--- config.mk ---
export PLATFORM = ihp-sg13g2
export DESIGN_NAME = instruction_fetch
export DESIGN_NICKNAME = d
export VERILOG_FILES = /design/src/rtl/cpu_pkg.sv /design/src/rtl/fetch_fifo.sv /design/src/rtl/instruction_fetch.sv
export SDC_FILE = /design/constraint.sdc
export NUM_CORES = 1
export LEC_CHECK = 0
export BUFFER_PORTS_ARGS = -buffer_cell sg13g2_buf_2
export CORE_MARGIN = 20
export CORE_UTILIZATION = 58
export CTS_CLUSTER_DIAMETER = 120
export DETAILED_ROUTE_END_ITERATION = 6
export PLACE_DENSITY_LB_ADDON = 0.12
export REMOVE_ABC_BUFFERS = 1
export SLEW_MARGIN = 10
export SYNTH_ARGS = -nofsm -noshare
export SYNTH_HDL_FRONTEND = slang
export SYNTH_SLANG_ARGS = --single-unit
--- constraint.sdc ---
create_clock -name clk -period 1.6 [get_ports clk]
set_input_delay 0.08 -clock clk [delete_from_list [all_inputs] [get_ports clk]]
set_output_delay 0.08 -clock clk [all_outputs]
set_load 0.01 [all_outputs]
--- src/rtl/cpu_pkg.sv ---
// +-----------------------------------------------------------------------------+
// | cpu_pkg : shared instruction width, opcode encoding and field-slice helpers |
// | Revision: 1.0                                                               |
// +-----------------------------------------------------------------------------+
`default_nettype none

package cpu_pkg;

   localparam int INSTR_W = 16;

   // Opcodes at or above this value have no decoder entry.
   localparam logic [3:0] OPCODE_ILLEGAL_MIN = 4'hC;

   typedef enum logic [3:0] {
      LW   = 4'h0,
      SW   = 4'h1,
      ADD  = 4'h2,
      ADDI = 4'h3,
      AND  = 4'h4,
      ANDI = 4'h5,
      OR   = 4'h6,
      XOR  = 4'h7,
      SRAI = 4'h8,
      SLLI = 4'h9,
      BR0  = 4'hA,
      BR1  = 4'hB
   } opcode_t;

   function automatic logic [3:0] get_opcode(input logic [INSTR_W-1:0] instr);
      return instr[15:12];
   endfunction

   function automatic logic [6:0] get_immediate(input logic [INSTR_W-1:0] instr);
      return instr[6:0];
   endfunction

   function automatic logic [5:0] get_nzimm(input logic [INSTR_W-1:0] instr);
      return instr[5:0];
   endfunction

   function automatic logic [8:0] get_offset(input logic [INSTR_W-1:0] instr);
      return instr[8:0];
   endfunction

endpackage

`default_nettype wire

--- src/rtl/fetch_fifo.sv ---
// +-----------------------------------------------------------------------------+
// | fetch_fifo : synchronous show-ahead FIFO with flush (DEPTH power of 2)      |
// | Revision: 1.0                                                               |
// +-----------------------------------------------------------------------------+
`default_nettype none

module fetch_fifo #(
   parameter int WIDTH = 32,
   parameter int DEPTH = 4
) (
   input  logic                     clk,
   input  logic                     rst_n,
   input  logic                     push_i,
   input  logic [WIDTH-1:0]         data_i,
   input  logic                     pop_i,
   input  logic                     flush_i,
   output logic [WIDTH-1:0]         data_o,
   output logic                     full_o,
   output logic                     empty_o,
   output logic [$clog2(DEPTH):0]   count_o
);

   localparam int PW = $clog2(DEPTH);
   localparam int CW = PW + 1;

   logic [WIDTH-1:0] mem_q [DEPTH];
   logic [PW-1:0]    wr_ptr_q, wr_ptr_d;
   logic [PW-1:0]    rd_ptr_q, rd_ptr_d;
   logic [CW-1:0]    count_q, count_d;

   always_comb begin
      wr_ptr_d = wr_ptr_q;
      rd_ptr_d = rd_ptr_q;
      count_d  = count_q;
      if (flush_i) begin
         wr_ptr_d = '0;
         rd_ptr_d = '0;
         count_d  = '0;
      end else begin
         if (push_i) wr_ptr_d = wr_ptr_q + PW'(1);
         if (pop_i)  rd_ptr_d = rd_ptr_q + PW'(1);
         count_d = count_q + CW'(push_i) - CW'(pop_i);
      end
   end

   always_ff @(posedge clk) begin
      if (!rst_n) begin
         wr_ptr_q <= '0;
         rd_ptr_q <= '0;
         count_q  <= '0;
      end else begin
         wr_ptr_q <= wr_ptr_d;
         rd_ptr_q <= rd_ptr_d;
         count_q  <= count_d;
      end
   end

   // Storage needs no reset: the head is only observed when count is non-zero.
   always_ff @(posedge clk) begin
      if (push_i && !flush_i) mem_q[wr_ptr_q] <= data_i;
   end

   assign data_o  = mem_q[rd_ptr_q];
   assign empty_o = (count_q == '0);
   assign full_o  = (count_q == CW'(DEPTH));
   assign count_o = count_q;

endmodule

`default_nettype wire

--- src/rtl/instruction_fetch.sv ---
// +-----------------------------------------------------------------------------+
// | instruction_fetch : credit-based prefetch with redirect flush               |
// | Optional: IFETCH_ILLEGAL_EN enables the if_illegal opcode check. Rev 1.0    |
// +-----------------------------------------------------------------------------+
`default_nettype none

module instruction_fetch
   import cpu_pkg::*;
#(
   parameter int                ADDR_W     = 16,
   parameter int                FIFO_DEPTH = 4,
   parameter logic [ADDR_W-1:0] RESET_PC   = '0
) (
   input  logic               clk,
   input  logic               rst_n,
   output logic               imem_req,
   output logic [ADDR_W-1:0]  imem_addr,
   input  logic               imem_rvalid,
   input  logic [INSTR_W-1:0] imem_rdata,
   input  logic               redirect_valid,
   input  logic [ADDR_W-1:0]  redirect_pc,
   output logic               if_valid,
   input  logic               if_ready,
   output logic [INSTR_W-1:0] if_instr,
   output logic [ADDR_W-1:0]  if_pc,
   output logic [3:0]         if_opcode,
   output logic [6:0]         if_immediate,
   output logic [5:0]         if_nzimm,
   output logic [8:0]         if_offset,
   output logic               if_illegal
);

   localparam int CW = $clog2(FIFO_DEPTH) + 1;
   localparam int EW = ADDR_W + INSTR_W;

   logic [ADDR_W-1:0] fetch_pc_q, fetch_pc_d;
   logic [ADDR_W-1:0] resp_pc_q, resp_pc_d;
   logic [CW-1:0]     outstanding_q, outstanding_d;
   logic [CW-1:0]     discard_q, discard_d;

   logic [CW-1:0]     fifo_count;
   logic              fifo_full, fifo_empty;
   logic [EW-1:0]     fifo_head;
   logic [CW:0]       credit_used;
   logic              issue, rsp_ok, rsp_drop, push, pop;
   logic [ADDR_W-1:0] redirect_aligned;

   assign redirect_aligned = redirect_pc & {{(ADDR_W-1){1'b1}}, 1'b0};
   assign credit_used      = {1'b0, fifo_count} + {1'b0, outstanding_q};
   assign issue    = rst_n && !redirect_valid && (credit_used < (CW+1)'(FIFO_DEPTH));
   assign rsp_ok   = imem_rvalid && (outstanding_q != '0);
   assign rsp_drop = rsp_ok && (discard_q != '0);
   assign push     = rsp_ok && !rsp_drop && !redirect_valid;
   assign pop      = if_valid && if_ready;

   always_comb begin
      fetch_pc_d    = fetch_pc_q;
      resp_pc_d     = resp_pc_q;
      outstanding_d = outstanding_q + CW'(issue) - CW'(rsp_ok);
      discard_d     = discard_q - CW'(rsp_drop);
      if (issue) fetch_pc_d = fetch_pc_q + ADDR_W'(2);
      if (push)  resp_pc_d  = resp_pc_q + ADDR_W'(2);
      if (redirect_valid) begin
         fetch_pc_d = redirect_aligned;
         resp_pc_d  = redirect_aligned;
         // Every request still in flight after this edge predates the redirect.
         discard_d  = outstanding_q - CW'(rsp_ok);
      end
   end

   always_ff @(posedge clk) begin
      if (!rst_n) begin
         fetch_pc_q    <= RESET_PC;
         resp_pc_q     <= RESET_PC;
         outstanding_q <= '0;
         discard_q     <= '0;
      end else begin
         fetch_pc_q    <= fetch_pc_d;
         resp_pc_q     <= resp_pc_d;
         outstanding_q <= outstanding_d;
         discard_q     <= discard_d;
      end
   end

   fetch_fifo #(
      .WIDTH (EW),
      .DEPTH (FIFO_DEPTH)
   ) u_fifo (
      .clk     (clk),
      .rst_n   (rst_n),
      .push_i  (push),
      .data_i  ({resp_pc_q, imem_rdata}),
      .pop_i   (pop),
      .flush_i (redirect_valid),
      .data_o  (fifo_head),
      .full_o  (fifo_full),
      .empty_o (fifo_empty),
      .count_o (fifo_count)
   );

   assign imem_req     = issue;
   assign imem_addr    = fetch_pc_q;
   assign if_valid     = !fifo_empty;
   assign if_instr     = if_valid ? fifo_head[INSTR_W-1:0] : '0;
   assign if_pc        = if_valid ? fifo_head[EW-1:INSTR_W] : '0;
   assign if_opcode    = get_opcode(if_instr);
   assign if_immediate = get_immediate(if_instr);
   assign if_nzimm     = get_nzimm(if_instr);
   assign if_offset    = get_offset(if_instr);

`ifdef IFETCH_ILLEGAL_EN
   assign if_illegal = if_valid && (if_opcode >= OPCODE_ILLEGAL_MIN);
`else
   assign if_illegal = 1'b0;
`endif

   a_rsp_expected: assert property (@(posedge clk) disable iff (!rst_n)
      imem_rvalid |-> (outstanding_q != '0));
   a_out_bound: assert property (@(posedge clk) disable iff (!rst_n)
      (outstanding_q <= CW'(FIFO_DEPTH)) && (discard_q <= CW'(FIFO_DEPTH)));
   a_no_overflow: assert property (@(posedge clk) disable iff (!rst_n)
      !(push && fifo_full && !pop));

endmodule

`default_nettype wire

==> Yosys cells after proc, flatten, opt, wreduce, memory -nomap -nowiden <==
Memories as Yosys holds them, arrays and structs flattened. A register that Yosys moved wholly into a read port is not among the register bits.
Index checks and enable logic that the tools add are counted.
{ "totals": {"out_inout_bits": 77, "rom_bits": 0, "wordCells": 51, "register_bits": 45, "mem_bits_rw": 128, "latch_bits": 0, "n_memories": 1} }
{ "memory_table": {"columns": ["name", "depth", "width", "read_ports", "rd_ports_with_merged_regs", "write_ports", "line_no", "rtl"], "rows": [
  ["u_fifo.mem_q", 4, 32, 1, 1, 1, "fetch_fifo.sv:26", "logic [WIDTH-1:0] mem_q [DEPTH];"]
]} }
{ "op_classes": {"shifts": 0, "muxes": 11, "n_addsub": 11, "bitwise": 1, "multipliers": 0, "n_div": 0, "n_lt_le_gt_ge": 1, "n_eq_ne": 0, "n_reduce_logical": 17} }
{ "op_table": {"columns": ["operator", "n"], "rows": [
  ["$mux 16", 6],
  ["$add 16x2->16 const B", 2],
  ["$sub 3x1->3", 4],
  ["$logic_and 1x1->1", 8],
  ["$add 3x1->3", 2],
  ["$reduce_bool 3->1", 2],
  ["$add 2x1->2 const B", 2],
  ["$add 3x3->4", 1],
  ["$lt 4x3->1 const B", 1],
  ["$mux 2", 2],
  ["$reduce_bool 2->1", 2],
  ["$logic_not 1->1", 3],
  ["$logic_not 3->1", 1],
  ["$mux 3", 1],
  ["$mux 1", 2],
  ["$reduce_or 2->1", 1],
  ["$not 1->1", 1]
]} }

==> Longest topological paths before layout <==
Gate-level depths: netlist (run 1).
{ "depth": {"ltp_word": 9, "depth_mapped": 9, "depth_no_buf": 5} }

==> Modules after synthesis <==
Synthesis (run 1) repeated with hierarchy kept, for this count alone.
{ "hier_totals": {"hier_cells": 700, "area_unflattened_um2": 15781.2} }
{ "modules_own_cells": {"columns": ["mod", "instances", "cells_per_inst", "seq_area_each_um2", "area_per_inst_um2"], "rows": [
  ["fetch_fifo", 1, 360, 6711.5, 11107.7],
  ["instruction_fetch", 1, 340, 1763.6, 4673.5]
]} }

==> Least setup slack after synthesis (run 1) <==
OpenSTA, ideal clock, no wires.
{ "synth_timing": {"path_kind": "flip-flop to flip-flop", "from": "register outstanding_q[1]", "to": "memory u_fifo.mem_q[0][24]", "period_less_slack_ns": 1.253, "n_path_buf": 3, "path_slack_ns": 0.347, "t_required_ns": 1.478, "setup_time_ns": 0.122, "stages_incl_launch_ff": 8, "arrival_time_ns": 1.130, "path_cell_list": "dfrbpq_1 > buf_16 > nor3_2 > or4_1 > buf_4 > nor3_2 > buf_8 > mux2_1"} }
{ "synth_between": {"elab_chain_len": 9} }
{ "synth_lines": {"columns": ["element", "line_no", "rtl"], "rows": [
  ["start: declaration", "instruction_fetch.sv:38", "logic [CW-1:0] outstanding_q, outstanding_d;"],
  ["start signal: assignment", "instruction_fetch.sv:80", "outstanding_q <= outstanding_d;"],
  ["$reduce_bool 3->1 *", "instruction_fetch.sv:51", "assign rsp_ok = imem_rvalid && (outstanding_q != '0);"],
  ["$logic_and 1x1->1 *", "instruction_fetch.sv:51", null],
  ["$logic_and 1x1->1", "instruction_fetch.sv:52", "assign rsp_drop = rsp_ok && (discard_q != '0);"],
  ["$logic_not 1->1", "instruction_fetch.sv:53", "assign push = rsp_ok && !rsp_drop && !redirect_valid;"],
  ["$logic_and 1x1->1 * (2 in series)", "instruction_fetch.sv:53", null],
  ["$logic_and 1x1->1 *", "fetch_fifo.sv:60", "if (push_i && !flush_i) mem_q[wr_ptr_q] <= data_i;"],
  ["$mux 1 *", "fetch_fifo.sv:60", null],
  ["$mux 1 (not written as such) *", "fetch_fifo.sv:60", null],
  ["end: declaration", "fetch_fifo.sv:26", null]
]} }
Mark *: on every way between the ends. The rest lies on a longest branch, timed or not.

==> Worst setup path after layout (run 1) <==
{ "layout_timing": {"from": "register u_fifo.count_q[1] (netlist: u_fifo.count_o[1])", "to": "output port if_instr[13]"} }
{ "layout_between": {"elab_chain_len": 2} }
{ "layout_lines": {"columns": ["element", "line_no", "rtl"], "rows": [
  ["start: declaration", "fetch_fifo.sv:29", "logic [CW-1:0] count_q, count_d;"],
  ["start signal: assignment", "fetch_fifo.sv:54", "count_q <= count_d;"],
  ["$logic_not 3->1", "fetch_fifo.sv:64", "assign empty_o = (count_q == '0);"],
  ["$mux 16", "instruction_fetch.sv:104", "assign if_instr = if_valid ? fifo_head[INSTR_W-1:0] : '0;"],
  ["end: declaration", "instruction_fetch.sv:24", "output logic [INSTR_W-1:0] if_instr,"]
]} }
No other way between the ends.

==> impl_metrics.env, run 1 <==
export IMPL_outcome="complete, but fails checks"
export IMPL_violations="fanout limit"
export IMPL_yosysWarnings=1
export IMPL_grt_pass1_vias=6302
export IMPL_tritoncts="built"
export IMPL_path_max_fanout=8
export IMPL_hold_class="primary input to flip-flop"
export IMPL_ioPinCount=114
export IMPL_grtUsageTotal=0.08812
export IMPL_power_density_nw_per_um2=580.9
export IMPL_final_core_util=0.7459
export IMPL_routed_wl_microns=27920
export IMPL_avgSynthCellArea_sq_um=22.45
export IMPL_grt_pass1_wl_microns=42960
export IMPL_cts_sinks=169
export IMPL_drt_vias_per_instance=5.717
export IMPL_root_buffer="buf_8"
export IMPL_min_from="redirect_valid"
export IMPL_cp_required_ns=1.52
export IMPL_yosysSeqAreaShare=0.5306
export IMPL_dp_cells=940
export IMPL_clk_latency_ns=0.38
export IMPL_cp_arrival_ns=1.38
export IMPL_leakagePower_uw=0.5622
export IMPL_fin_cells=1035
export IMPL_path_class="flip-flop to output pin"
export IMPL_grt_ovfl_total=0
export IMPL_design_area_sq_um=19380
export IMPL_ys_types=41
export IMPL_final_max_slew_viol_count=0
export IMPL_fin_crit_ns=1.463
export IMPL_end_kind="output pin"
export IMPL_rsz0062_at_grt="yes"
export IMPL_nets=1065
export IMPL_synth_area_leaders="dfrbpq_1 53%, mux2_1 14%, mux4_1 7.6%, buf_1 2.8%, buf_8 2.3%"
export IMPL_drive_gt1_frac=0.1952
export IMPL_fin_crit_sh=0.9144
export IMPL_n_tap_cell=0
export IMPL_ant_nets=0
export IMPL_finClkSkew_ns=0.01509
export IMPL_synth_comb_area_leader="multiplexers"
export IMPL_synthMuxAreaShare=0.2189
export IMPL_dp_hpwl_microns=20720
export IMPL_metal3WireLength_microns=11990
export IMPL_clock_path_buffers=3
export IMPL_num_rows=42
export IMPL_area_growth_pct=24.24
export IMPL_routedWlPerCell_microns=26.97
export IMPL_hold_viol=0
export IMPL_clk_pin_slew_worst_paths_ns=0.03
export IMPL_routed_wl_metal4_microns=523
export IMPL_syn_inst=695
export IMPL_die_y_microns=204.0
export IMPL_yosys_area_share_simple=0.1005
export IMPL_ys_ff_latch=169
export IMPL_max_freq_mhz=683.5
export IMPL_dpl_cell_area_sq_um=17240
export IMPL_gp_congestion=0.5553
export IMPL_io_buffer_count=109
export IMPL_synthXorXnorAreaFrac=0.02140
export IMPL_synth_top_area_cell="dfrbpq_1"
export IMPL_die_area_sq_um=41620
export IMPL_grt_max_degree=17
export IMPL_numCtsBuffers=49
export IMPL_drv_fanout=1
export IMPL_chipWidth_microns=204.0
export IMPL_setup_viol=0
export IMPL_drt_iter0_markers=246
export IMPL_netlist_area_leader_share=0.5306
export IMPL_num_vias=5917
export IMPL_drv_cap=0
export IMPL_vdd_drop_max_uv=8588
export IMPL_tns_ns=0
export IMPL_synth_cell_area_sq_um=15600
export IMPL_slew_limit_headroom=0.8897
export IMPL_antenna_found_initial=0
export IMPL_crit_start="u_fifo.count_o[1]"
export IMPL_htreeDepth=5
export IMPL_drtPass1Iterations=4
export IMPL_worstReg2RegStart="outstanding_q[2]"
export IMPL_wl_metal2_microns=15410
export IMPL_worst_slew_pin_slew_ns=0.2765
export IMPL_drc=0
export IMPL_coreArea_sq_um=25990
export IMPL_synth_compound_area_frac=0.05325
export IMPL_diodes=0
export IMPL_cp_start_kind="flip-flop"
export IMPL_start_util=0.6004
sequential cells by signal, summed over array words and instances, names as in the netlist, named ones only:
register and flops:
u_fifo.wr_ptr_q 2, outstanding_q 3, imem_addr 15, discard_q 3
u_fifo.rd_ptr_q 2, u_fifo.mem_q 124, u_fifo.count_o 3, resp_pc_q 15
metrics by stage:
step | power, uW | hold slack (ns) | setup WS (ns)
floorplan | 6681 | 0.1665 | -0.5120
global placement | 6860 | 0.2734 | 0.2276
detailed placement | 6892 | 0.2771 | 0.1946
CTS | 11290 | 0.03490 | 0.02713
finish | 11260 | 0.04515 | 0.1370
global route | 11560 | 0.05064 | -0.0003144
metal layers:
metal,vias up,global-route usage,share of wire
Metal5,-,0,0
Metal1,3112,-,-
Metal3,101,0.1373,0.43
Metal2,2704,0.2245,0.55
Metal4,0,0.0005294,0.019
cells in the mapped netlist, drive strengths merged:
cell and count:
and3 6, nand3 12, and4 3, nor4 12, and2 36, xnor2 11, nand2b 7, o21ai 31
a22oi 5, nand3b 4, or3 1, nand4 8, dfrbpq 169, tielo 1, xor2 12, a21o 5
mux2 123, tiehi 1, or4 2, nor2 29, a221oi 3, nand2 17, a21oi 41, mux4 31
inv 8, or2 7, nor3 10, nor2b 5, buf 95
cells by family after synthesis:
logic type | count (synthesis)
flip-flops | 169
AND/OR/NAND/NOR | 159
multiplexers | 154
buffers and inverters | 103
AO/OA/AOI/OAI | 85
XOR/XNOR | 23
other | 2
worst paths after layout:
path	slack, ns	cells after the start	to
worst max-delay path	0.14	6	if_instr[13]
worst min-delay path	0.05	4	u_fifo.wr_ptr_q[1]
worst max register to register	0.15	7	resp_pc_q[14]
worst min register to register	0.30	2	u_fifo.mem_q[3][17]
worst max-delay path, cell delays in order, from the launching register on:
cell and delay (ns):
dfrbpq_1 0.18, buf_1 0.12, or3_2 0.27, buf_4 0.13
buf_2 0.12, and2_1 0.09, buf_2 0.09
cell usage in the layout (no fill, tap or decap), types with 5 or more instances in the layout:
cell type,n
tiehi,169
dfrbpq_1,168
buf_2,123
mux2_1,122
buf_1,42
a21oi_1,38
and2_1,36
buf_8,34
dlygate4sd3_1,34
mux4_1,31
o21ai_1,31
nor2_1,27
nand2_1,17
inv_1,16
buf_16,16
nand3_1,12
xor2_1,12
xnor2_1,11
nand4_1,8
or2_1,7
buf_4,7
nand2b_1,6
nor4_2,6
and3_1,6
nor3_1,6
nor4_1,6
a21o_1,5
nor2b_1,5
a22oi_1,5
where the power goes:
group,total [uW],internal [uW],switching (uW)
registers,6230,6090,133
logic,688,420,267
clock network,4350,2980,1360
total,11300,9490,1760
repair_timing:
| action | in CTS | in global routing |
|---|---|---|
| hold buffers | 34 | 0 |
| endpoints found under the setup margin | 14 | 15 |
| resized for setup | 3 | 3 |
| pin swaps | 0 | 2 |
| hold endpoints to repair | 98 | 0 |
| setup buffers | 0 | 3 |
area by class of cell:
class / instances / area, sq um
Sequential cell: 169 / 8281
Fill cell: 1035 / 6603
Multi-Input combinational cell: 421 / 6154
Timing Repair Buffer: 207 / 2101
Clock buffer: 49 / 1504
Tie cell: 172 / 1248
Clock inverter: 9 / 48.99
Inverter: 8 / 45.36
Note: power is estimated with default switching activity, not from simulation.
==> run 2: changes to the inputs <==
--- a/config.mk
+++ b/config.mk
@@ -7,7 +7,7 @@
 export LEC_CHECK = 0
 export BUFFER_PORTS_ARGS = -buffer_cell sg13g2_buf_2
 export CORE_MARGIN = 20
-export CORE_UTILIZATION = 58
+export CORE_UTILIZATION = 63
 export CTS_CLUSTER_DIAMETER = 120
 export DETAILED_ROUTE_END_ITERATION = 6
 export PLACE_DENSITY_LB_ADDON = 0.12
==> constraint.sdc (replaced) <==
create_clock -name clk -period 1.8 [get_ports clk]
set_input_delay 0.09 -clock clk [delete_from_list [all_inputs] [get_ports clk]]
set_output_delay 0.09 -clock clk [all_outputs]
set_load 0.01 [all_outputs]
==> impl_metrics.env, run 2 (same netlist as run 1, synthesis figures left out) <==
export IMPL_hold_depth=4
export IMPL_hold_viol=0
export IMPL_vdd_drop_max_uv=7181
export IMPL_intPower_uw=8438
export IMPL_wl_metal2_microns=15410
export IMPL_grt_ovfl_total=0
export IMPL_numCtsBuffers=49
export IMPL_n_tap_cell=0
export IMPL_worstReg2RegStart="outstanding_q[2]"
export IMPL_drv_cap=0
export IMPL_final_max_slew_viol_count=0
export IMPL_dp_hpwl_microns=20590
export IMPL_seqPwrFrac=0.554
export IMPL_cp_start_kind="primary input"
export IMPL_fin_crit_sh=0.9175
export IMPL_die_area_sq_um=38950
export IMPL_cp_required_ns=1.71
export IMPL_fillers=822
export IMPL_outcome="complete, but fails checks"
export IMPL_cp_arrival_ns=1.56
export IMPL_routedWlPerCell_microns=27.23
export IMPL_largest_reg_flops=124
export IMPL_grt_max_degree=17
export IMPL_gp_congestion=0.5852
export IMPL_end_kind="output pin"
export IMPL_die_y_microns=197.4
export IMPL_regMostFlops="u_fifo.mem_q"
export IMPL_violations="fanout limit"
export IMPL_slew_limit_headroom=0.8575
export IMPL_drv_fanout=1
export IMPL_power_density_nw_per_um2=518.5
export IMPL_coreArea_sq_um=23730
export IMPL_path_max_fanout=8
export IMPL_htreeDepth=5
export IMPL_drt_vias_per_instance=5.795
export IMPL_antenna_found_initial=0
export IMPL_worst_slew_pin_slew_ns=0.3573
export IMPL_finClkSkew_ns=0.02058
export IMPL_rsz0062_at_grt="no"
export IMPL_area_growth_pct=23.69
export IMPL_rr_worst_depth=5
export IMPL_r2r_slack_ns=0.20
export IMPL_area_sequential_sq_um=8279
export IMPL_routed_wl_microns=28100
export IMPL_io_buffer_count=109
export IMPL_num_vias=5980
export IMPL_drt_iter0_markers=349
export IMPL_r2r_end="u_fifo.mem_q[0][11]"
export IMPL_grt_pass1_vias=6503
export IMPL_whs_ns=0.02576
export IMPL_chipWidth_microns=197.4
export IMPL_post_cts_setup_buffers=0
export IMPL_pre_cts_slack_ns=0.1835
export IMPL_diodes=0
export IMPL_min_from="if_ready"
export IMPL_layout_cells_most_common_list="169 x dfrbpq_1, 169 x tiehi, 122 x mux2_1"
export IMPL_grtUsageTotal=0.09660
export IMPL_max_freq_mhz=605.5
export IMPL_ioPinCount=114
export IMPL_root_buffer="buf_8"
export IMPL_nets=1062
export IMPL_routed_wl_metal4_microns=734
export IMPL_p_sw_uw=1569
export IMPL_p_total_uw=10010
export IMPL_metal3WireLength_microns=11950
export IMPL_swShare=0.1567
export IMPL_clock_path_buffers=3
export IMPL_drc=0
export IMPL_setup_viol=0
export IMPL_drive_gt1_frac=0.1822
export IMPL_ant_nets=0
export IMPL_min_to="u_fifo.rd_ptr_q[1]"
export IMPL_num_rows=40
export IMPL_grt_pass1_wl_microns=44000
export IMPL_cts_sinks=169
export IMPL_clk_pin_slew_worst_paths_ns=0.02
export IMPL_comb_power_share=0.061
export IMPL_setup_slack_ns=0.1486
export IMPL_multiInputGateArea_sq_um=6151
export IMPL_clk_latency_ns=0.38
export IMPL_path_class="primary input to output pin"
export IMPL_fin_crit_ns=1.651
export IMPL_p_clk_frac=0.385
export IMPL_drtPass1Iterations=4
export IMPL_leakagePower_uw=0.4361
export IMPL_tritoncts="built"
export IMPL_start_util=0.6574
export IMPL_hold_class="primary input to flip-flop"
run 2: area by class of cell:
| cell class | count | share of cell area |
|---|---|---|
| inverters | 8 | 0.002351 |
| repair buffers | 204 | 0.1047 |
| tie cells | 172 | 0.06469 |
| clock inverters | 9 | 0.002539 |
| clock buffers | 49 | 0.07794 |
| flip-flops and latches | 169 | 0.4290 |
| multi-input cells | 421 | 0.3187 |
run 2: repair_timing:
action                                 CTS  global route
endpoints found under the hold margin   93             0
resized for setup                        0             2
setup endpoints to repair                0             5
hold buffers                            35             0
run 2: metal layers:
| layer | global-route usage | up-vias | share of wire |
|---|---|---|---|
| Metal5 | 0 | - | 0 |
| Metal4 | 0.0003423 | 0 | 0.026 |
| Metal3 | 0.1447 | 130 | 0.43 |
| Metal2 | 0.2539 | 2747 | 0.55 |
| Metal1 | - | 3103 | - |
run 2: worst max-delay path, stage by stage:
cell and delay [ns]:
dlygate4sd3_1 0.36, buf_2 0.14, nand2b_2 0.15, or4_1 0.35, buf_1 0.16, nor2_2 0.17, buf_2 0.14
run 2: power by group through the flow:
stage          combinational [uW]  clock [uW]  sequential (uW)
2_1_floorplan                 404           0             5540
3_3_place_gp                  529           0             5560
3_5_place_dp                  547           0             5580
4_1_cts                       602        3880             5540
5_1_grt                       665        4060             5560
6_report                      611        3850             5540
run 2: metrics by stage:
step	area [sq um]	instances	utilization	TNS (ns)
final	19300	1032	0.8132	0
after global routing	19300	1032	0.8132	0
after CTS	19290	1032	0.8129	0
after detailed placement	17170	939	0.7234	0
after global placement	17170	939	0.7234	0
after floorplan	15720	770	-	-28.35
run 2: how the worst max path moves through the flow:
stage                          end             start  cells past startpoint
2_1_floorplan   u_fifo.mem_q[1][0]  outstanding_q[1]                      4
3_3_place_gp   u_fifo.mem_q[0][24]  outstanding_q[2]                      5
3_5_place_dp   u_fifo.mem_q[0][27]  outstanding_q[2]                      5
6_report                  imem_req    redirect_valid                      7
5_1_grt        u_fifo.mem_q[0][19]  outstanding_q[2]                      5
4_1_cts                   imem_req  outstanding_q[1]                      6
